The PDK used here is IHP SG13G2 with a modified .lib file: the timing, capacitance and power values were changed, while the .lef, .gds and wire RC files are unchanged. All results below are for the modified .lib, and differ from what the original PDK gives.

$ cat src/rtl/sisc_pkg.sv
// Shared constants for the SISC multi-cycle controller: opcodes, ALU codes, state encoding.
// CALL/RET decoding is enabled elsewhere by the SISC_CALLRET_EN macro.
package sisc_pkg;

  localparam int unsigned WaitW = 8;

  localparam int unsigned OpNop   = 0;
  localparam int unsigned OpRegOp = 1;
  localparam int unsigned OpRegIm = 2;
  localparam int unsigned OpBra   = 4;
  localparam int unsigned OpBrr   = 5;
  localparam int unsigned OpBne   = 6;
  localparam int unsigned OpBnr   = 7;
  localparam int unsigned OpLod   = 10;
  localparam int unsigned OpStr   = 11;
  localparam int unsigned OpCall  = 12;
  localparam int unsigned OpRet   = 13;
  localparam int unsigned OpHlt   = 15;

  localparam logic [3:0] AluNone   = 4'b0000;
  localparam logic [3:0] AluRegEx  = 4'b0001;
  localparam logic [3:0] AluImmMem = 4'b0010;
  localparam logic [3:0] AluImmEx  = 4'b0011;
  localparam logic [3:0] AluAddr   = 4'b0100;

  typedef enum logic [2:0] {
    StStart1, StFetch, StDecode, StExecute, StMem, StWb, StHalt, StFault
  } state_e;

endpackage

$ cat src/rtl/sisc_mc_ctrl_if.sv
// Controller <-> IR/status/datapath bundle. master is the controller side, slave the datapath side.
interface sisc_mc_ctrl_if #(
  parameter int unsigned OPW   = 4,
  parameter int unsigned STATW = 4,
  parameter int unsigned ALUW  = 4
);
  logic [OPW-1:0]   opcode;
  logic [STATW-1:0] mm;
  logic [STATW-1:0] stat;
  logic             imem_ack;
  logic             dmem_ack;
  logic             rf_we;
  logic             wb_sel;
  logic [ALUW-1:0]  alu_op;
  logic             br_sel;
  logic             pc_rst;
  logic             pc_write;
  logic             pc_sel;
  logic             ir_load;
  logic             imem_req;
  logic             dmem_req;
  logic             dmem_we;
  logic             stk_sel;
  logic             sp_inc;
  logic             sp_dec;
  logic             pc_stk_sel;
  logic             halted;
  logic             fault;

  modport master (
    input  opcode, mm, stat, imem_ack, dmem_ack,
    output rf_we, wb_sel, alu_op, br_sel, pc_rst, pc_write, pc_sel, ir_load, imem_req,
           dmem_req, dmem_we, stk_sel, sp_inc, sp_dec, pc_stk_sel, halted, fault
  );

  modport slave (
    output opcode, mm, stat, imem_ack, dmem_ack,
    input  rf_we, wb_sel, alu_op, br_sel, pc_rst, pc_write, pc_sel, ir_load, imem_req,
           dmem_req, dmem_we, stk_sel, sp_inc, sp_dec, pc_stk_sel, halted, fault
  );
endinterface

$ cat src/rtl/sisc_wait_timer.sv
// Memory-handshake wait counter; tmo flags that TMO wait cycles have elapsed.
module sisc_wait_timer
  import sisc_pkg::*;
#(
  parameter int unsigned TMO = 15
) (
  input  logic clk,
  input  logic rst_f,
  input  logic clear,
  input  logic inc,
  output logic tmo
);

  logic [WaitW-1:0] cnt_q;

  always_ff @(posedge clk or negedge rst_f) begin
    if (!rst_f) begin
      cnt_q <= '0;
    end else if (clear) begin
      cnt_q <= '0;
    end else if (inc) begin
      cnt_q <= cnt_q + 1'b1;
    end
  end

  assign tmo = (cnt_q == WaitW'(TMO));

endmodule

$ cat src/rtl/sisc_mc_ctrl.sv
// SISC multi-cycle control FSM with handshaked memories, masked branches, halt and timeout fault.
// Define SISC_CALLRET_EN to decode CALL(12)/RET(13); otherwise they fault in DECODE.
module sisc_mc_ctrl
  import sisc_pkg::*;
#(
  parameter int unsigned OPW   = 4,
  parameter int unsigned STATW = 4,
  parameter int unsigned ALUW  = 4,
  parameter int unsigned TMO   = 15
) (
  input  logic           clk,
  input  logic           rst_f,
  sisc_mc_ctrl_if.master bus
);

`ifdef SISC_CALLRET_EN
  localparam bit CallRetEn = 1'b1;
`else
  localparam bit CallRetEn = 1'b0;
`endif

  state_e           state_q, state_d;
  logic [OPW-1:0]   opc;
  logic [31:0]      op;
  logic [STATW-1:0] cc_masked;
  logic             hit, taken, legal, is_call, is_ret, is_mem;
  logic             tmr_clear, tmr_inc, tmo;
  logic [3:0]       alu_code;

  assign opc       = bus.opcode;
  assign op        = 32'(opc);
  assign cc_masked = bus.stat & bus.mm;
  assign hit       = |cc_masked;
  assign is_call   = CallRetEn && (op == OpCall);
  assign is_ret    = CallRetEn && (op == OpRet);
  assign is_mem    = (op == OpLod) || (op == OpStr) || is_call || is_ret;

  always_comb begin
    case (op)
      OpBra, OpBrr: taken = (bus.mm == '0) || hit;
      OpBne, OpBnr: taken = !hit;
      default:      taken = 1'b0;
    endcase
  end

  always_comb begin
    case (op)
      OpNop, OpRegOp, OpRegIm, OpBra, OpBrr, OpBne, OpBnr, OpLod, OpStr, OpHlt: legal = 1'b1;
      OpCall, OpRet: legal = CallRetEn;
      default:       legal = 1'b0;
    endcase
  end

  always_ff @(posedge clk or negedge rst_f) begin
    if (!rst_f) begin
      state_q <= StStart1;
    end else begin
      state_q <= state_d;
    end
  end

  always_comb begin
    state_d        = state_q;
    tmr_inc        = 1'b0;
    alu_code       = AluNone;
    bus.rf_we      = 1'b0;
    bus.wb_sel     = 1'b0;
    bus.br_sel     = 1'b0;
    bus.pc_rst     = 1'b0;
    bus.pc_write   = 1'b0;
    bus.pc_sel     = 1'b0;
    bus.ir_load    = 1'b0;
    bus.imem_req   = 1'b0;
    bus.dmem_req   = 1'b0;
    bus.dmem_we    = 1'b0;
    bus.stk_sel    = 1'b0;
    bus.sp_inc     = 1'b0;
    bus.sp_dec     = 1'b0;
    bus.pc_stk_sel = 1'b0;
    bus.halted     = 1'b0;
    bus.fault      = 1'b0;
    unique case (state_q)
      StStart1: begin
        bus.pc_rst   = 1'b1;
        bus.pc_write = 1'b1;
        state_d      = StFetch;
      end
      StFetch: begin
        bus.imem_req = 1'b1;
        // A simultaneous ack beats the timeout.
        if (bus.imem_ack) begin
          bus.ir_load  = 1'b1;
          bus.pc_write = 1'b1;
          state_d      = StDecode;
        end else if (tmo) begin
          state_d = StFault;
        end else begin
          tmr_inc = 1'b1;
        end
      end
      StDecode: begin
        if (taken) begin
          bus.pc_sel   = 1'b1;
          bus.pc_write = 1'b1;
          bus.br_sel   = (op == OpBra) || (op == OpBne);
        end
        if (op == OpHlt)  state_d = StHalt;
        else if (!legal)  state_d = StFault;
        else              state_d = StExecute;
      end
      StExecute: begin
        if (op == OpRegOp)                      alu_code = AluRegEx;
        else if (op == OpRegIm)                 alu_code = AluImmEx;
        else if (op == OpLod || op == OpStr)    alu_code = AluAddr;
        bus.sp_inc = is_ret;
        state_d    = StMem;
      end
      StMem: begin
        if (op == OpRegOp)                      alu_code = AluNone;
        else if (op == OpRegIm)                 alu_code = AluImmMem;
        else if (op == OpLod || op == OpStr)    alu_code = AluAddr;
        if (is_mem) begin
          bus.dmem_req = 1'b1;
          bus.dmem_we  = (op == OpStr) || is_call;
          bus.stk_sel  = is_call || is_ret;
          if (bus.dmem_ack) begin
            state_d = StWb;
          end else if (tmo) begin
            state_d = StFault;
          end else begin
            tmr_inc = 1'b1;
          end
        end else begin
          state_d = StWb;
        end
      end
      StWb: begin
        bus.rf_we  = (op == OpRegOp) || (op == OpRegIm) || (op == OpLod);
        bus.wb_sel = (op == OpLod);
        if (is_call) begin
          bus.sp_dec   = 1'b1;
          bus.pc_sel   = 1'b1;
          bus.br_sel   = 1'b1;
          bus.pc_write = 1'b1;
        end
        if (is_ret) begin
          bus.pc_stk_sel = 1'b1;
          bus.pc_write   = 1'b1;
        end
        state_d = StFetch;
      end
      StHalt:  bus.halted = 1'b1;
      StFault: bus.fault  = 1'b1;
    endcase
  end

  assign bus.alu_op = ALUW'(alu_code);
  assign tmr_clear  = (state_d != state_q);

  sisc_wait_timer #(
    .TMO (TMO)
  ) u_wait_timer (
    .clk   (clk),
    .rst_f (rst_f),
    .clear (tmr_clear),
    .inc   (tmr_inc),
    .tmo   (tmo)
  );

endmodule

$ cat src/flat_wrapper.sv
// flat-port wrapper written by rule: the top's interface ports become plain ports
module sisc_mc_ctrl_flat import sisc_pkg::*;
#(
  parameter int unsigned OPW   = 4,
  parameter int unsigned STATW = 4,
  parameter int unsigned ALUW  = 4,
  parameter int unsigned TMO   = 15
)
  (clk, rst_f, bus_opcode, bus_mm, bus_stat, bus_imem_ack, bus_dmem_ack, bus_rf_we, bus_wb_sel, bus_alu_op, bus_br_sel, bus_pc_rst, bus_pc_write, bus_pc_sel, bus_ir_load, bus_imem_req, bus_dmem_req, bus_dmem_we, bus_stk_sel, bus_sp_inc, bus_sp_dec, bus_pc_stk_sel, bus_halted, bus_fault);
  sisc_mc_ctrl_if #(.OPW(OPW), .STATW(STATW), .ALUW(ALUW)) bus_i ();
  input  logic clk;
  input  logic rst_f;
  input wire logic [$bits(bus_i.opcode)-1:0] bus_opcode;
  input wire logic [$bits(bus_i.mm)-1:0] bus_mm;
  input wire logic [$bits(bus_i.stat)-1:0] bus_stat;
  input wire logic [$bits(bus_i.imem_ack)-1:0] bus_imem_ack;
  input wire logic [$bits(bus_i.dmem_ack)-1:0] bus_dmem_ack;
  output wire logic [$bits(bus_i.rf_we)-1:0] bus_rf_we;
  output wire logic [$bits(bus_i.wb_sel)-1:0] bus_wb_sel;
  output wire logic [$bits(bus_i.alu_op)-1:0] bus_alu_op;
  output wire logic [$bits(bus_i.br_sel)-1:0] bus_br_sel;
  output wire logic [$bits(bus_i.pc_rst)-1:0] bus_pc_rst;
  output wire logic [$bits(bus_i.pc_write)-1:0] bus_pc_write;
  output wire logic [$bits(bus_i.pc_sel)-1:0] bus_pc_sel;
  output wire logic [$bits(bus_i.ir_load)-1:0] bus_ir_load;
  output wire logic [$bits(bus_i.imem_req)-1:0] bus_imem_req;
  output wire logic [$bits(bus_i.dmem_req)-1:0] bus_dmem_req;
  output wire logic [$bits(bus_i.dmem_we)-1:0] bus_dmem_we;
  output wire logic [$bits(bus_i.stk_sel)-1:0] bus_stk_sel;
  output wire logic [$bits(bus_i.sp_inc)-1:0] bus_sp_inc;
  output wire logic [$bits(bus_i.sp_dec)-1:0] bus_sp_dec;
  output wire logic [$bits(bus_i.pc_stk_sel)-1:0] bus_pc_stk_sel;
  output wire logic [$bits(bus_i.halted)-1:0] bus_halted;
  output wire logic [$bits(bus_i.fault)-1:0] bus_fault;
  assign bus_i.opcode = bus_opcode;
  assign bus_i.mm = bus_mm;
  assign bus_i.stat = bus_stat;
  assign bus_i.imem_ack = bus_imem_ack;
  assign bus_i.dmem_ack = bus_dmem_ack;
  assign bus_rf_we = bus_i.rf_we;
  assign bus_wb_sel = bus_i.wb_sel;
  assign bus_alu_op = bus_i.alu_op;
  assign bus_br_sel = bus_i.br_sel;
  assign bus_pc_rst = bus_i.pc_rst;
  assign bus_pc_write = bus_i.pc_write;
  assign bus_pc_sel = bus_i.pc_sel;
  assign bus_ir_load = bus_i.ir_load;
  assign bus_imem_req = bus_i.imem_req;
  assign bus_dmem_req = bus_i.dmem_req;
  assign bus_dmem_we = bus_i.dmem_we;
  assign bus_stk_sel = bus_i.stk_sel;
  assign bus_sp_inc = bus_i.sp_inc;
  assign bus_sp_dec = bus_i.sp_dec;
  assign bus_pc_stk_sel = bus_i.pc_stk_sel;
  assign bus_halted = bus_i.halted;
  assign bus_fault = bus_i.fault;
  sisc_mc_ctrl #(.OPW(OPW), .STATW(STATW), .ALUW(ALUW), .TMO(TMO)) u_core (.clk(clk), .rst_f(rst_f), .bus(bus_i));
endmodule
$ cat config.mk
export PLATFORM = ihp-sg13g2
export DESIGN_NAME = sisc_mc_ctrl_flat
export DESIGN_NICKNAME = d
export VERILOG_FILES = /design/src/rtl/sisc_pkg.sv /design/src/rtl/sisc_mc_ctrl_if.sv /design/src/rtl/sisc_wait_timer.sv /design/src/rtl/sisc_mc_ctrl.sv /design/src/flat_wrapper.sv
export SDC_FILE = /design/constraint.sdc
export NUM_CORES = 1
export LEC_CHECK = 0
export ABC_AREA = 0
export ABC_CLOCK_PERIOD_IN_PS = 2009
export BUFFER_PORTS_ARGS = -buffer_cell sg13g2_buf_2
export CELL_PAD_IN_SITES_DETAIL_PLACEMENT = 0
export CELL_PAD_IN_SITES_GLOBAL_PLACEMENT = 1
export CORE_AREA = 20 20 83 86
export CTS_BUF_LIST = sg13g2_buf_8
export DETAILED_ROUTE_END_ITERATION = 6
export DIE_AREA = 0 0 103 106
export LIB_FILES = /design/modified/sg13g2_stdcell_typ_1p20V_25C.lib
export PLACE_DENSITY = 0.88
export RECOVER_POWER = 100
export SYNTH_ARGS = -nofsm -noshare
export SYNTH_HDL_FRONTEND = slang
export SYNTH_SLANG_ARGS = --single-unit
$ cat constraint.sdc
create_clock -name clk -period 2.01 [get_ports clk]
set_clock_uncertainty 0.05 [all_clocks]
set_input_delay 0.603 -clock clk [delete_from_list [all_inputs] [get_ports clk]]
set_output_delay 0.603 -clock clk [all_outputs]
set_load 0.02 [all_outputs]
$ cat ihp-sg13g2_excerpts/config.mk
# Excerpt of ihp-sg13g2/config.mk
# A value set with ?= is a default, which the design's own settings replace.
export DONT_USE_CELLS += \
sg13g2_lgcp_1 \
sg13g2_sighold \
sg13g2_slgcp_1 \
sg13g2_dfrbp_2
export CORE_MARGIN ?= 17.5
export PLACE_DENSITY ?= 0.65
export MIN_ROUTING_LAYER    ?= Metal2
export MAX_ROUTING_LAYER    ?= Metal5
$ cat ihp-sg13g2_excerpts/tech.lef
# Excerpt of ihp-sg13g2/lef/sg13g2_tech.lef
LAYER Metal2
  TYPE ROUTING ;
  DIRECTION VERTICAL ;
  PITCH 0.48 ;
  WIDTH 0.20 ;
END Metal2
LAYER Metal3
  TYPE ROUTING ;
  DIRECTION HORIZONTAL ;
  PITCH 0.42 ;
  WIDTH 0.20 ;
END Metal3
LAYER Metal4
  TYPE ROUTING ;
  DIRECTION VERTICAL ;
  PITCH 0.48 ;
  WIDTH 0.20 ;
END Metal4
LAYER Metal5
  TYPE ROUTING ;
  DIRECTION HORIZONTAL ;
  PITCH 0.42 ;
  WIDTH 0.20 ;
END Metal5
# Excerpt of ihp-sg13g2/lef/sg13g2_stdcell.lef
SITE CoreSite
  CLASS CORE ;
  SIZE 0.48 BY 3.78 ;
END CoreSite
$ cat ihp-sg13g2_excerpts/setRC.tcl
# Excerpt of ihp-sg13g2/setRC.tcl
# kohm/um and pF/um, for estimates until the routed wires are extracted.
set_layer_rc -layer Metal2 -resistance 2.53519E-03 -capacitance 1.69121E-04
set_layer_rc -layer Metal3 -resistance 1.54329E-03 -capacitance 1.82832E-04
set_layer_rc -layer Metal4 -resistance 6.31424E-04 -capacitance 1.66454E-04
set_layer_rc -layer Metal5 -resistance 6.84051E-04 -capacitance 8.57431E-05
set_wire_rc -signal -resistance 2.07259E-03 -capacitance 1.73072E-04
set_wire_rc -clock -resistance 2.48603E-03 -capacitance 1.44812E-04
$ cat ihp-sg13g2_excerpts/modified/cells.lib
/* modified .lib (not the original values) */
/* An excerpt, not the whole library; the values are the modified ones that the flow read. It holds,
   for a selection of cell families, the type with the most instances after synthesis of run 1. Some
   cells of the worst setup path after synthesis of run 1 are included. Some of that path's arcs
   have their delay table, with only the index points near the path's slews and loads. The other
   tables are samples, cut to their first index points. Everything else is left out. */
/* /design/modified/sg13g2_stdcell_typ_1p20V_25C.lib (modified) */
library (sg13g2_stdcell_typ_1p20V_25C) {
  delay_model : table_lookup;
  capacitive_load_unit (1,pf);
  leakage_power_unit : "1pW";
  time_unit : "1ns";
  voltage_unit : "1V";
  input_threshold_pct_fall : 50;
  input_threshold_pct_rise : 50;
  nom_voltage : 1.2;
  output_threshold_pct_fall : 50;
  output_threshold_pct_rise : 50;
  slew_lower_threshold_pct_fall : 20;
  slew_lower_threshold_pct_rise : 20;
  slew_upper_threshold_pct_fall : 80;
  slew_upper_threshold_pct_rise : 80;
  power_lut_template (POWER_7x7ds1) {
    variable_1 : input_transition_time;
    variable_2 : total_output_net_capacitance;
  }
  lu_table_template (TIMING_DELAY_7x7ds1) {
    variable_1 : input_net_transition;
    variable_2 : total_output_net_capacitance;
  }
  power_lut_template (passive_POWER_7x1ds1) {
    variable_1 : input_transition_time;
  }
  cell (sg13g2_a21oi_1) {
    area : 9.072;
    cell_leakage_power : 52.6594;
    pin (Y) {
      direction : "output";
      function : "!((A1*A2)+B1)";
      max_capacitance : 0.3;
      timing () {
        related_pin : "A1";
        timing_sense : negative_unate;
        timing_type : combinational;
        cell_rise (TIMING_DELAY_7x7ds1) {
          index_1 ("0.0186, 0.0966");
          index_2 ("0.001, 0.0234");
          values ( \
            "0.0487866, 0.185851", \
            "0.0755537, 0.219608" \
          );
        }
      }
    }
    pin (A1) {
      direction : "input";
      capacitance : 0.00280295;
      rise_capacitance : 0.00277691;
      fall_capacitance : 0.00282899;
    }
    pin (A2) {
      direction : "input";
      capacitance : 0.00283603;
      rise_capacitance : 0.00287911;
      fall_capacitance : 0.00279294;
    }
    pin (B1) {
      direction : "input";
      capacitance : 0.00267681;
      rise_capacitance : 0.00274238;
      fall_capacitance : 0.00261124;
    }
  }
  cell (sg13g2_and2_1) {
    area : 9.072;
    cell_leakage_power : 60.5484;
    pin (X) {
      direction : "output";
      function : "(A*B)";
      max_capacitance : 0.3;
      timing () {
        related_pin : "B";
        timing_sense : positive_unate;
        timing_type : combinational;
        cell_rise (TIMING_DELAY_7x7ds1) {
          index_1 ("0.0966, 0.174, 0.3294");
          index_2 ("0.001, 0.0234, 0.039");
          values ( \
            "0.0977107, 0.164557, 0.206458", \
            "0.117946, 0.185942, 0.227897", \
            "0.147133, 0.217553, 0.259433" \
          );
        }
      }
    }
    pin (A) {
      direction : "input";
      capacitance : 0.00170352;
      rise_capacitance : 0.00170473;
      fall_capacitance : 0.0017023;
    }
    pin (B) {
      direction : "input";
      capacitance : 0.0016992;
      rise_capacitance : 0.00173496;
      fall_capacitance : 0.00166344;
    }
  }
  cell (sg13g2_buf_1) {
    area : 7.2576;
    cell_leakage_power : 58.468;
    pin (X) {
      direction : "output";
      function : "A";
      max_capacitance : 0.3;
      timing () {
        related_pin : "A";
        timing_sense : positive_unate;
        timing_type : combinational;
        cell_rise (TIMING_DELAY_7x7ds1) {
          index_1 ("0.0186, 0.0966");
          index_2 ("0.001, 0.0234");
          values ( \
            "0.0407547, 0.0945583", \
            "0.0680389, 0.122367" \
          );
        }
      }
    }
    pin (A) {
      direction : "input";
      capacitance : 0.00174281;
      rise_capacitance : 0.0017654;
      fall_capacitance : 0.00172022;
    }
  }
  cell (sg13g2_dfrbpq_1) {
    area : 48.9888;
    cell_leakage_power : 331.835;
    pin (Q) {
      direction : "output";
      function : "IQ";
      max_capacitance : 0.3;
      timing () {
        related_pin : "CLK";
        timing_sense : non_unate;
        timing_type : rising_edge;
        cell_rise (TIMING_DELAY_7x7ds1) {
          index_1 ("0.0186, 0.0966");
          index_2 ("0.001, 0.0234, 0.039");
          values ( \
            "0.192264, 0.272514, 0.325793", \
            "0.238476, 0.319433, 0.372855" \
          );
        }
      }
    }
    pin (CLK) {
      direction : "input";
      capacitance : 0.00218805;
      rise_capacitance : 0.00234579;
      fall_capacitance : 0.00200402;
      internal_power () {
        rise_power (passive_POWER_7x1ds1) {
          index_1 ("0.0186, 0.0966, 0.174");
          values ( \
            "0.00729089, 0.00703593, 0.00705335" \
          );
        }
      }
    }
    pin (D) {
      direction : "input";
      capacitance : 0.0011215;
      rise_capacitance : 0.00111353;
      fall_capacitance : 0.00112948;
    }
    pin (RESET_B) {
      direction : "input";
      capacitance : 0.00401846;
      rise_capacitance : 0.00402631;
      fall_capacitance : 0.00401192;
    }
    ff (IQ,IQN) {
      clear : "RESET_B'";
      clocked_on : "CLK";
      next_state : "D";
    }
  }
  cell (sg13g2_inv_1) {
    area : 5.4432;
    cell_leakage_power : 32.1316;
    pin (Y) {
      direction : "output";
      function : "!(A)";
      max_capacitance : 0.3;
      timing () {
        related_pin : "A";
        timing_sense : negative_unate;
        timing_type : combinational;
        cell_rise (TIMING_DELAY_7x7ds1) {
          index_1 ("0.0186, 0.0966, 0.174");
          index_2 ("0.001, 0.0234");
          values ( \
            "0.0146009, 0.0602768", \
            "0.0282817, 0.0904391", \
            "0.0351161, 0.114331" \
          );
        }
      }
    }
    pin (A) {
      direction : "input";
      capacitance : 0.00229396;
      rise_capacitance : 0.00233536;
      fall_capacitance : 0.00225257;
    }
  }
  cell (sg13g2_mux2_1) {
    area : 18.144;
    cell_leakage_power : 182.291;
    pin (X) {
      direction : "output";
      function : "(!S*A0)+(S*A1)";
      max_capacitance : 0.3;
      timing () {
        related_pin : "A0";
        timing_sense : positive_unate;
        timing_type : combinational;
        cell_rise (TIMING_DELAY_7x7ds1) {
          index_1 ("0.0186, 0.0966, 0.174");
          index_2 ("0.001, 0.0234, 0.039");
          values ( \
            "0.0606548, 0.114873, 0.148953", \
            "0.08792, 0.142394, 0.176548", \
            "0.106474, 0.161633, 0.195897" \
          );
        }
      }
    }
    pin (A0) {
      direction : "input";
      capacitance : 0.00272494;
      rise_capacitance : 0.00276655;
      fall_capacitance : 0.00268332;
    }
    pin (A1) {
      direction : "input";
      capacitance : 0.00282692;
      rise_capacitance : 0.00286836;
      fall_capacitance : 0.00278547;
    }
    pin (S) {
      direction : "input";
      capacitance : 0.0049493;
      rise_capacitance : 0.00499466;
      fall_capacitance : 0.00490395;
    }
  }
  cell (sg13g2_nand2_1) {
    area : 7.2576;
    cell_leakage_power : 34.1232;
    pin (Y) {
      direction : "output";
      function : "!(A*B)";
      max_capacitance : 0.3;
    }
    pin (A) {
      direction : "input";
      capacitance : 0.0023376;
      rise_capacitance : 0.00237139;
      fall_capacitance : 0.00230382;
    }
    pin (B) {
      direction : "input";
      capacitance : 0.00241228;
      rise_capacitance : 0.00250778;
      fall_capacitance : 0.00231676;
    }
  }
  cell (sg13g2_nand3b_1) {
    area : 12.7008;
    pin (Y) {
      direction : "output";
      function : "!(!A_N*B*C)";
      max_capacitance : 0.3;
      timing () {
        related_pin : "A_N";
        timing_sense : positive_unate;
        timing_type : combinational;
        cell_fall (TIMING_DELAY_7x7ds1) {
          index_1 ("0.0186, 0.0966");
          index_2 ("0.001, 0.0234");
          values ( \
            "0.099754, 0.280415", \
            "0.141099, 0.321784" \
          );
        }
      }
    }
    pin (A_N) {
      direction : "input";
      capacitance : 0.00180027;
      rise_capacitance : 0.00182454;
      fall_capacitance : 0.001776;
    }
    pin (B) {
      direction : "input";
      capacitance : 0.0024082;
      rise_capacitance : 0.00249382;
      fall_capacitance : 0.00232258;
    }
    pin (C) {
      direction : "input";
      capacitance : 0.00242177;
      rise_capacitance : 0.00252003;
      fall_capacitance : 0.00232351;
    }
  }
  cell (sg13g2_nor2_1) {
    area : 7.2576;
    cell_leakage_power : 66.3388;
    pin (Y) {
      direction : "output";
      function : "!(A+B)";
      max_capacitance : 0.3;
      internal_power () {
        related_pin : "B";
        rise_power (POWER_7x7ds1) {
          index_1 ("0.0186, 0.0966");
          index_2 ("0.001, 0.0234");
          values ( \
            "0.00225438, 0.00267604", \
            "0.00217019, 0.00242041" \
          );
        }
      }
    }
    pin (A) {
      direction : "input";
      capacitance : 0.00212848;
      rise_capacitance : 0.00210853;
      fall_capacitance : 0.00214843;
    }
    pin (B) {
      direction : "input";
      capacitance : 0.00204334;
      rise_capacitance : 0.00209494;
      fall_capacitance : 0.00199174;
    }
  }
  cell (sg13g2_nor3_1) {
    area : 9.072;
    pin (Y) {
      direction : "output";
      function : "!(A+B+C)";
      max_capacitance : 0.3;
      timing () {
        related_pin : "B";
        timing_sense : negative_unate;
        timing_type : combinational;
        cell_rise (TIMING_DELAY_7x7ds1) {
          index_1 ("0.0966, 0.174");
          index_2 ("0.001, 0.0234");
          values ( \
            "0.0964829, 0.298894", \
            "0.112423, 0.325133" \
          );
        }
      }
    }
    pin (A) {
      direction : "input";
      capacitance : 0.00210769;
      rise_capacitance : 0.00207909;
      fall_capacitance : 0.00213627;
    }
    pin (B) {
      direction : "input";
      capacitance : 0.00211558;
      rise_capacitance : 0.00210885;
      fall_capacitance : 0.00212232;
    }
    pin (C) {
      direction : "input";
      capacitance : 0.00202913;
      rise_capacitance : 0.00208333;
      fall_capacitance : 0.00197494;
    }
  }
  cell (sg13g2_o21ai_1) {
    area : 9.072;
    cell_leakage_power : 83.5824;
    pin (Y) {
      direction : "output";
      function : "!((A1+A2)*B1)";
      max_capacitance : 0.3;
      timing () {
        related_pin : "A1";
        timing_sense : negative_unate;
        timing_type : combinational;
        cell_rise (TIMING_DELAY_7x7ds1) {
          index_1 ("0.0186, 0.0966, 0.174");
          index_2 ("0.001, 0.0234");
          values ( \
            "0.0748625, 0.250462", \
            "0.10679, 0.286756", \
            "0.12755, 0.317817" \
          );
        }
      }
    }
    pin (A1) {
      direction : "input";
      capacitance : 0.0028321;
      rise_capacitance : 0.00290991;
      fall_capacitance : 0.00275429;
    }
    pin (A2) {
      direction : "input";
      capacitance : 0.0028061;
      rise_capacitance : 0.00296313;
      fall_capacitance : 0.00264907;
    }
    pin (B1) {
      direction : "input";
      capacitance : 0.00269609;
      rise_capacitance : 0.00277168;
      fall_capacitance : 0.0026205;
    }
  }
  cell (sg13g2_or3_1) {
    area : 12.7008;
    cell_leakage_power : 87.7846;
    pin (X) {
      direction : "output";
      function : "(A+B+C)";
      max_capacitance : 0.3;
      timing () {
        related_pin : "A";
        timing_sense : positive_unate;
        timing_type : combinational;
        cell_rise (TIMING_DELAY_7x7ds1) {
          index_1 ("0.0186, 0.0966, 0.174");
          index_2 ("0.001, 0.0234");
          values ( \
            "0.0574552, 0.117655", \
            "0.0938434, 0.154395", \
            "0.118583, 0.180106" \
          );
        }
      }
    }
    pin (A) {
      direction : "input";
      capacitance : 0.00233481;
      rise_capacitance : 0.00234433;
      fall_capacitance : 0.00232529;
    }
    pin (B) {
      direction : "input";
      capacitance : 0.00227487;
      rise_capacitance : 0.00230794;
      fall_capacitance : 0.00224179;
    }
    pin (C) {
      direction : "input";
      capacitance : 0.00216277;
      rise_capacitance : 0.00224945;
      fall_capacitance : 0.0020761;
    }
  }
  cell (sg13g2_tielo) {
    area : 7.2576;
    cell_leakage_power : 32.3949;
    pin (L_LO) {
      direction : "output";
      function : "0";
    }
  }
  cell (sg13g2_xor2_1) {
    area : 14.5152;
    cell_leakage_power : 96.1048;
    pin (X) {
      direction : "output";
      function : "(A^B)";
      max_capacitance : 0.3;
      timing () {
        related_pin : "A";
        timing_sense : non_unate;
        timing_type : combinational;
        cell_rise (TIMING_DELAY_7x7ds1) {
          index_1 ("0.0186, 0.0966");
          index_2 ("0.001, 0.0234, 0.039");
          values ( \
            "0.0516791, 0.167787, 0.247309", \
            "0.0768588, 0.196915, 0.276696" \
          );
        }
      }
      internal_power () {
        related_pin : "B";
        rise_power (POWER_7x7ds1) {
          index_1 ("0.0186, 0.0966");
          index_2 ("0.001, 0.0234");
          values ( \
            "0.00564038, 0.00530803", \
            "0.00508723, 0.00504317" \
          );
        }
      }
    }
    pin (A) {
      direction : "input";
      capacitance : 0.00390678;
      rise_capacitance : 0.00395328;
      fall_capacitance : 0.00386028;
    }
    pin (B) {
      direction : "input";
      capacitance : 0.00349221;
      rise_capacitance : 0.0035474;
      fall_capacitance : 0.00343703;
    }
  }
}
# results with the modified .lib
; Use of the excerpt's cells after synthesis of run 1
[synth_cell_usage]
columns = lib_cell, n, area_um2
row1 = nor2_1, 18, 130.6
row2 = dfrbpq_1, 11, 538.9
row3 = nor3_1, 8, 72.6
row4 = buf_1, 8, 58.1
row5 = nand2_1, 8, 58.1
row6 = o21ai_1, 7, 63.5
row7 = xor2_1, 5, 72.6
row8 = inv_1, 5, 27.2
row9 = a21oi_1, 4, 36.3
row10 = and2_1, 3, 27.2
row11 = mux2_1, 2, 36.3
row12 = nand3b_1, 2, 25.4
row13 = or3_1, 1, 12.7
row14 = tielo, 1, 7.3
row15 = types not in the excerpt (13), 30, 331.9
row16 = all cells, 113, 1498.6

; Worst setup path after synthesis of run 1, arc by arc
; OpenSTA, ideal clock, no wires.
[synth_launch]
path_type = input to output
input_arrival_ns = 0.6030
[synth_path_arcs]
columns = lib_cell, arc, edges, input_slew_ns, fanout, load_cap_pF, arc_delay_ns, t_out_ns
row1 = nand3b_1, A_N to Y, fall to fall, 0.0000, 5, 0.0113, 0.1728, 0.7758
row2 = nor3_1, B to Y, fall to rise, 0.1550, 2, 0.0217, 0.3031, 1.0789
row3 = and2_1, B to X, rise to rise, 0.3072, 1, 0.0200, 0.2024, 1.2813
[synth_capture]
arrival_time_ns = 1.2813
t_required_ns = 1.3570
path_slack_ns = 0.0757

# results with the modified .lib
==> impl_metrics.csv, run 1 <==
group,metric,value,unit
global_routing,grt_use_metal4,0,
clock_network,cts_setup_buffers,0,
worst_setup_path,slowest_delay,120,ps
timing,worst_pin_slew,228.4,ps
worst_hold_path,min_to,"u_core.u_wait_timer.cnt_q[7]$_DFFE_PN0P_",
synthesis,syn-cell-area,1499,um^2
timing,fin_crit,1853,ps
power,p_switching,284.0,uW
synthesis,synth_cells,113,
global_routing,track_usage,0.04479,
synthesis,synth_ff_type,"dfrbpq_1",
worst_setup_path,r2r_slack,580,ps
timing,drv_slew,0,
synthesis,ys_seq_area_frac,0.3596,
synthesis,synth-seq-cells,11,
power,p_leak,0.07131,uW
global_routing,grt_pass1_vias,920,
detailed_routing,dr.pass1.iters,4,
synthesis,avgSynthCellArea,13.26,um^2
timing,rsz0062_at_grt,"false",
worst_setup_path,path_cells,"buf_2 > a22oi_1 > nand2_1 > mux2_1 > nor2_1 > or3_1 > buf_1",
timing,setup_viol,0,
worst_hold_path,hp-start,"u_core.u_wait_timer.cnt_q[7]$_DFFE_PN0P_",
clock_network,cts-htree-levels,1,
timing,drv_fanout,0,
synthesis,synth_simple_gate_area_frac,0.3620,
global_routing,grt_pass1_wl,5.479,mm
clock_network,ctsRootBufferMaster,"buf_8",
worst_setup_path,cp_top_family,"simple AND/OR/NAND/NOR gates",
synthesis,synthMuxAreaShare,0.02421,
clock_network,cts_num_sinks,11,
worst_setup_path,cp.arrival,1200,ps
placed_design,hpwl,2.823,mm
power,p_per_area,389.4,nW/um^2
floorplanning,ios,36,
detailed_routing,avgRoutedWirePerCell,22.51,um
synthesis,synth_compound_area_frac,0.1149,
floorplanning,initial_utilization,0.3971,
final_layout,fin_nets,165,
worst_setup_path,end_kind,"output pin",
run_status,status,"complete, no violations",
global_routing,grt_overflow,0,
clock_network,hold_buffers,0,
global_routing,antenna_found_initial,0,
placed_design,portBuffers,30,
floorplanning,rows,16,
clock_network,clk_pin_slew,20,ps
timing,setup-tns-final,0,ps
worst_hold_path,min_path_type,"register to register",
worst_setup_path,cp_slowest_cell,"mux2_1",
global_routing,grt_start_max_net_pins,9,
worst_hold_path,hold_depth,2,
power,clkPwrFrac,0.183,
detailed_routing,num_vias,866,
worst_setup_path,r2r_end,"u_core.u_wait_timer.cnt_q[6]$_DFFE_PN0P_",
floorplanning,dieHeight,106,um
final_layout,final_layout_size_suffix_gt1_frac,0.1081,
worst_setup_path,critPathBufInv,2,
timing,max_freq,0.5397,GHz
global_routing,grt_use_metal2,0.1117,
worst_setup_path,r2r_start,"u_core.state_q[1]$_DFF_PN0_",
power,combPwrFrac,0.428,
power,p_seq_frac,0.389,
detailed_routing,antenna_left,0,
global_routing,use_metal3,0.07307,
synthesis,synthXorXnorAreaFrac,0.07749,
power,swShare,0.4008,
floorplanning,fp.dieArea,10920,um^2
global_routing,busiest_layer,"Metal2",
synthesis,synth.distinct_cells,27,
worst_setup_path,cp.required,1360,ps
clock_network,cts_tree,"done",
power,peakVddDrop,1896,uV
worst_setup_path,reg2reg_depth,6,
clock_network,cts_resized,0,
worst_setup_path,cp_max_fo,2,
floorplanning,die_w,103,um
placed_design,gp_congestion,0.5804,
synthesis,yosysWarnings,1,
floorplanning,n_tap_cell,0,
final_layout,area_growth,21.43,%
floorplanning,core,3774,um^2
clock_network,insertion_delay,100,ps
power,p_total,708.6,uW
detailed_routing,route.detailed.drc,0,
job,cap_violations,0,
detailed_routing,viasPerCell,5.851,
timing,slew_headroom,0.9089,
power,cellInternalPower,424.5,uW
detailed_routing,first_iter_violations,89,
detailed_routing,routed_wl,3.331,mm
worst_setup_path,start_kind,"input pin",
final_layout,insertedDiodeCount,0,
worst_setup_path,path_class,"input pin to output pin",
timing,holdWs,307.9,ps
timing,timing.final.crit_share,0.9218,
timing,finalHoldViolations,0,
clock_network,cts_buffers,3,
synthesis,synth_comb_area_leader,"simple AND/OR/NAND/NOR gates",
clock_network,clockBufferDepth,2,
state kept, by name (all words and copies together), names as in the netlist:
signal,count
u_core.state_q,3
u_core.u_wait_timer.cnt_q,8
stage by stage:
| step | setup slack, ps | instances | utilization | area [um^2] |
|---|---|---|---|---|
| 6_report | 157.1 | 148 | 0.4822 | 1820 |
| 5_1_grt | 89.75 | 148 | 0.4822 | 1820 |
| 4_1_cts | 166.4 | 148 | 0.4913 | 1854 |
| 3_5_place_dp | 166.6 | 144 | 0.4712 | 1778 |
| 3_3_place_gp | 178.6 | 144 | 0.4712 | 1778 |
| 2_1_floorplan | 75.69 | 117 | - | 1528 |
layer usage:
| metal | wire length, um | share of wire |
|---|---|---|
| Metal2 | 1635 | 0.49 |
| Metal3 | 1626 | 0.49 |
| Metal5 | 0 | 0 |
| Metal4 | 69 | 0.021 |
cell usage in the layout, fill, tap and decap left out, types with 6 or more instances in the layout:
master	count
nand2_1	9
o21ai_1	7
inv_1	6
nor2_1	18
dfrbpq_1	11
buf_1	22
buf_2	13
nor3_1	8
cell usage after synthesis, types with 4 or more instances:
cell type	instances	area share
nor2_1	18	0.087
dfrbpq_1	11	0.36
buf_1	8	0.039
nand2_1	8	0.039
nor3_1	8	0.048
o21ai_1	7	0.042
inv_1	5	0.018
nand2b_1	5	0.030
xor2_1	5	0.048
a21oi_1	4	0.024
nand4_1	4	0.029
nor4_1	4	0.029
worst max-delay path by stage:
stage / start / endpoint / slack (ps) / cells after the start
2_1_floorplan: bus_opcode[2] / bus_dmem_we / 80 / 3
3_3_place_gp: bus_mm[0] / bus_pc_write / 180 / 7
3_5_place_dp: bus_mm[0] / bus_pc_write / 170 / 7
4_1_cts: bus_mm[0] / bus_pc_write / 170 / 7
5_1_grt: bus_opcode[2] / bus_dmem_we / 90 / 5
6_report: bus_mm[0] / bus_pc_write / 160 / 7
area by class of cell:
type,count,area (um^2)
Timing Repair Buffer,35,277.6
Sequential cell,11,538.9
Inverter,5,27.22
Tie cell,5,36.29
Clock buffer,3,70.76
Clock inverter,1,5.443
Multi-Input combinational cell,88,863.7
Fill cell,248,1954
power groups by stage:
| stage | sequential [uW] | clock (uW) | combinational, uW |
|---|---|---|---|
| global route | 282 | 137 | 347 |
| CTS | 277 | 132 | 316 |
| floorplan | 258 | 0 | 225 |
| detailed placement | 277 | 0 | 315 |
| finish | 276 | 130 | 303 |
| global placement | 276 | 0 | 308 |
worst register-to-register path, stage delays in order, from the launching register on:
cell,delay [ps]
dfrbpq_1,270
buf_1,140
nand3b_1,160
o21ai_1,100
a221oi_1,170
nand2_1,290
nor2_1,100
kinds of logic (layout without fill, tap and decap cells):
kind of cell    after synthesis  count (layout)
compound gates               17              17
xor+xnor                      8               8
buf+inv                      13              44
flops                        11              11
mux                           2               2
other cells                   1               5
simple gates                 61              61
Power figures use the tool's default switching activity.
==> run 2, diff against run 1 <==
ABC_CLOCK_PERIOD_IN_PS = 2300   (was 2009)
clock period = 2.3 ns   (was 2.01 ns; I/O delays follow)
# results with the modified .lib
==> impl_metrics.csv, run 2 (synthesis gave the netlist of run 1 again) <==
group,metric,value,unit
final_layout,largest_register_ffs,8,
placed_design,gp_congestion,0.5829,
floorplanning,rows,16,
timing,max_freq,0.4641,GHz
floorplanning,core,3774,um^2
clock_network,hold_buffers,0,
clock_network,ctsRootBufferMaster,"buf_8",
clock_network,cts_setup_buffers,0,
worst_setup_path,r2r_slack,900,ps
worst_hold_path,hp-start,"u_core.u_wait_timer.cnt_q[0]$_DFFE_PN0P_",
final_layout,insertedDiodeCount,0,
placed_design,placed_cell_area,1771,um^2
detailed_routing,wl_metal2,1.675,mm
floorplanning,initial_utilization,0.3971,
worst_setup_path,start_kind,"input pin",
worst_hold_path,hold_depth,2,
global_routing,grt_pass1_vias,865,
clock_network,cts_resized,0,
final_layout,fin_nets,164,
detailed_routing,route.detailed.drc,0,
power,p_per_area,338.9,nW/um^2
worst_setup_path,cpMostUsedCell,"buf_1",
final_layout,regArea,538.9,um^2
timing,slew_headroom,0.9075,
job,cap_violations,0,
final_layout,final_common_cell,"buf_1",
final_layout,top_register,"u_core.u_wait_timer.cnt_q",
global_routing,grt_overflow,0,
global_routing,grt_pass1_wl,5.400,mm
worst_setup_path,path_class,"input pin to output pin",
global_routing,track_usage,0.04528,
final_layout,multi_input_area,863.7,um^2
floorplanning,n_tap_cell,0,
worst_setup_path,r2r_start,"u_core.state_q[2]$_DFF_PN0_",
global_routing,grt_start_max_net_pins,9,
detailed_routing,viasPerCell,5.946,
worst_hold_path,min_path_type,"register to register",
detailed_routing,wl_metal4,83,um
final_layout,fin_area,1813,um^2
clock_network,cts_num_sinks,11,
detailed_routing,wl_metal3,1.664,mm
final_layout,area_growth,20.94,%
timing,worst_pin_slew,232.0,ps
timing,setup_viol,0,
final_layout,final_cell_mix,"buf_1, nor2_1, buf_2",
detailed_routing,dr.pass1.iters,4,
final_layout,reg_top3,"u_core.u_wait_timer.cnt_q x8, u_core.state_q x3",
detailed_routing,antenna_left,0,
timing,rsz0062_at_grt,"false",
worst_setup_path,cp.arrival,1410,ps
worst_setup_path,end_kind,"output pin",
detailed_routing,first_iter_violations,56,
power,p_leak,0.07192,uW
detailed_routing,routed_wl,3.423,mm
timing,finalHoldViolations,0,
global_routing,antenna_found_initial,0,
clock_network,cts_tree,"done",
timing,setup-tns-final,0,ps
worst_setup_path,r2r_end,"u_core.u_wait_timer.cnt_q[6]$_DFFE_PN0P_",
timing,timing.final.crit_share,0.9369,
floorplanning,ios,36,
run_status,status,"complete, no violations",
worst_setup_path,reg2reg_depth,6,
power,p_total,614.2,uW
worst_setup_path,cp_max_fo,6,
worst_setup_path,path_cells,"buf_1 > nand3b_1 > nor3_1 > and2_1 > buf_1",
placed_design,hpwl,2.895,mm
worst_setup_path,cp.required,1560,ps
clock_network,clk_pin_slew,20,ps
detailed_routing,avgRoutedWirePerCell,23.29,um
timing,fin_crit,2155,ps
floorplanning,dieHeight,106,um
clock_network,clockBufferDepth,2,
clock_network,insertion_delay,100,ps
clock_network,cts-htree-levels,1,
timing,drv_fanout,0,
final_layout,final_layout_size_suffix_gt1_frac,0.1088,
worst_hold_path,min_to,"u_core.u_wait_timer.cnt_q[0]$_DFFE_PN0P_",
floorplanning,die_w,103,um
worst_setup_path,cp_slowest_cell,"nand3b_1",
final_layout,fill_cells,243,
timing,drv_slew,0,
detailed_routing,num_vias,874,
placed_design,portBuffers,30,
floorplanning,fp.dieArea,10920,um^2
clock_network,cts_buffers,3,
power,peakVddDrop,4829,uV
worst_setup_path,slowest_delay,250,ps
## run 2: cell count changes in the layout (fill, tap and decap cells not counted)
cell | previous run | this run
buf_1 | 22 | 21
## run 2: worst max path at each step
stage | end | startpoint | depth (start not counted) | slack, ps
after floorplan | bus_dmem_we | bus_opcode[2] | 3 | 190
after global placement | bus_dmem_we | bus_opcode[2] | 5 | 270
after detailed placement | bus_dmem_we | bus_opcode[2] | 5 | 190
after CTS | bus_dmem_we | bus_opcode[2] | 5 | 190
after global routing | bus_dmem_we | bus_opcode[2] | 5 | 70
final | bus_dmem_we | bus_opcode[2] | 5 | 150
## run 2: metal layers
metal / part of all wire / GRT usage / up-vias
Metal3: 0.49 / 0.07176 / 17
Metal2: 0.49 / 0.1154 / 399
Metal4: 0.024 / 0.0004598 / 0
Metal5: 0 / 0 / -
Metal1: - / - / 458
## run 2: through the flow
stage	hold WS [ps]	util	worst slack, ps	std cells
final	302.1	0.4803	145.2	147
after CTS	301.8	0.4894	188.7	147
after detailed placement	293.0	0.4692	188.9	143
after global routing	330.1	0.4803	68.39	147
after global placement	290.9	0.4692	270.4	143
after floorplan	273.2	-	191.7	117
## run 2: final cells by class
class / count / area share
clock buffers: 3 / 0.03904
clock inverters: 1 / 0.003003
inverters: 5 / 0.01501
multi-input cells: 88 / 0.4765
flip-flops and latches: 11 / 0.2973
tie cells: 5 / 0.02002
repair buffers: 34 / 0.1491
## run 2: where the power goes
group | internal [uW] | switching, uW | total (uW)
clock network | 71.9 | 38.5 | 110
registers | 213 | 28.8 | 242
logic | 86.2 | 176 | 262
## run 2: critical path: cells and delay by family
kind	cells	cell delay, ps
simple gates	3	550
buf+inv	2	170
==> run 3, diff against run 2 <==
ABC_CLOCK_PERIOD_IN_PS = not set   (was 2300)
CELL_PAD_IN_SITES_DETAIL_PLACEMENT = not set   (was 0)
CELL_PAD_IN_SITES_GLOBAL_PLACEMENT = not set   (was 1)
PLACE_DENSITY = 0.69   (was 0.88)
# results with the modified .lib
==> impl_metrics.csv, run 3 (synthesis gave the netlist of run 1 again) <==
group,metric,value,unit
detailed_routing,first_iter_violations,42,
clock_network,hold_buffers,0,
worst_hold_path,min_path_type,"register to register",
detailed_routing,wl_metal4,12,um
clock_network,cts_num_sinks,11,
final_layout,fin_area,1834,um^2
run_status,status,"complete, no violations",
final_layout,fin_nets,167,
final_layout,reg_top3,"u_core.u_wait_timer.cnt_q x8, u_core.state_q x3",
worst_setup_path,end_kind,"output pin",
timing,slew_headroom,0.9068,
placed_design,hpwl,2.800,mm
final_layout,final_cell_mix,"buf_1, nor2_1, buf_2",
global_routing,grt_start_max_net_pins,9,
power,p_total,623.6,uW
placed_design,dp_slack,273.8,ps
detailed_routing,avgRoutedWirePerCell,22.23,um
timing,worst_pin_slew,233.8,ps
floorplanning,rows,16,
detailed_routing,antenna_left,0,
worst_setup_path,reg2reg_depth,6,
timing,drv_fanout,0,
final_layout,final_layout_size_suffix_gt1_frac,0.1067,
timing,postLayoutSetupSlackWorst,252.2,ps
worst_setup_path,cp.required,1560,ps
timing,setup_viol,0,
floorplanning,ios,36,
final_layout,final_common_cell,"buf_1",
worst_setup_path,cp_max_fo,2,
timing,timing.final.crit_share,0.8903,
clock_network,cts_buffers,3,
global_routing,grt_pass1_vias,915,
job,cap_violations,0,
global_routing,antenna_found_initial,0,
global_routing,grt_pass1_wl,5.486,mm
worst_hold_path,hold_depth,2,
global_routing,grt_overflow,0,
power,peakVddDrop,1484,uV
placed_design,placedCellCount,146,
final_layout,instances_no_fill,150,
detailed_routing,viasPerCell,5.727,
clock_network,insertion_delay,100,ps
detailed_routing,wl_metal3,1.781,mm
clock_network,ctsRootBufferMaster,"buf_8",
final_layout,area_growth,22.40,%
floorplanning,n_tap_cell,0,
final_layout,top_register,"u_core.u_wait_timer.cnt_q",
clock_network,cts_resized,0,
power,p_leak,0.07054,uW
placed_design,portBuffers,30,
global_routing,track_usage,0.04518,
detailed_routing,route.detailed.drc,0,
timing,max_freq,0.4883,GHz
timing,rsz0062_at_grt,"false",
clock_network,clk_pin_slew,20,ps
final_layout,largest_register_ffs,8,
clock_network,cts_setup_buffers,0,
clock_network,cts-htree-levels,1,
floorplanning,die_w,103,um
detailed_routing,routed_wl,3.335,mm
worst_setup_path,path_cells,"buf_2 > a22oi_1 > nand2_1 > mux2_1 > nor2_1 > or3_1 > buf_1",
worst_setup_path,start_kind,"input pin",
worst_setup_path,slowest_delay,110,ps
timing,setup-tns-final,0,ps
worst_setup_path,path_class,"input pin to output pin",
placed_design,placed_cell_area,1793,um^2
clock_network,clockBufferDepth,2,
detailed_routing,dr.pass1.iters,4,
floorplanning,initial_utilization,0.3971,
timing,fin_crit,2048,ps
final_layout,insertedDiodeCount,0,
timing,drv_slew,0,
timing,finalHoldViolations,0,
worst_setup_path,cp_slowest_cell,"mux2_1",
floorplanning,fp.dieArea,10920,um^2
detailed_routing,num_vias,859,
floorplanning,core,3774,um^2
floorplanning,dieHeight,106,um
final_layout,fill_cells,251,
detailed_routing,wl_metal2,1.541,mm
placed_design,gp_congestion,0.6063,
worst_setup_path,cp.arrival,1310,ps
clock_network,cts_tree,"done",
power,p_per_area,339.9,nW/um^2
[run 3: cell count changes in the layout (fill, tap and decap cells not counted), sizes merged]
| cell | before | now |
|---|---|---|
| buf | 37 | 40 |
[run 3: path summary, 6_finish.rpt]
kind	end	slack (ps)	startpoint
max in group asynchronous	u_core.u_wait_timer.cnt_q[6]$_DFFE_PN0P_	1210	rst_f
worst max-delay path	bus_pc_write	250	bus_mm[0]
min in group asynchronous	u_core.u_wait_timer.cnt_q[1]$_DFFE_PN0P_	810	rst_f
worst max register to register	u_core.u_wait_timer.cnt_q[6]$_DFFE_PN0P_	990	u_core.state_q[0]$_DFF_PN0_
worst min register to register	u_core.u_wait_timer.cnt_q[7]$_DFFE_PN0P_	310	u_core.u_wait_timer.cnt_q[7]$_DFFE_PN0P_
worst min-delay path	u_core.u_wait_timer.cnt_q[7]$_DFFE_PN0P_	310	u_core.u_wait_timer.cnt_q[7]$_DFFE_PN0P_
[run 3: power breakdown]
| part | switching [uW] | total [uW] | internal, uW |
|---|---|---|---|
| combinational | 185 | 275 | 90.1 |
| sequential | 23.2 | 236 | 213 |
| clock | 40.9 | 113 | 71.9 |
| total | 249 | 624 | 375 |
[run 3: per-stage QoR]
step | hold WS, ps | util
final | 307.5 | 0.4861
after global routing | 328.0 | 0.4861
after CTS | 305.8 | 0.4952
after detailed placement | 293.1 | 0.4750
after global placement | 292.6 | 0.4750
after floorplan | 273.2 | -
[run 3: final cells by class]
type	count	area (um^2)	share of cell area
clock buffer	3	70.76	0.03858
multi-input combinational	88	863.7	0.4708
inverter	5	27.22	0.01484
tie	5	36.29	0.01978
timing repair buffer	37	292.1	0.1592
sequential	11	538.9	0.2938
clock inverter	1	5.443	0.002967
[run 3: worst max-delay path, delay by kind of cell]
kind                   cells  cell delay, ps
AND/OR/NAND/NOR            3             270
buffers and inverters      2             150
multiplexers               1             110
AO/OA/AOI/OAI              1              90
[run 3: per-layer routing]
| layer | up-vias | part of all wire | GRT usage |
|---|---|---|---|
| Metal5 | - | 0 | 0 |
| Metal4 | 0 | 0.0036 | 0 |
| Metal3 | 5 | 0.53 | 0.08097 |
| Metal2 | 391 | 0.46 | 0.1025 |
| Metal1 | 463 | - | - |
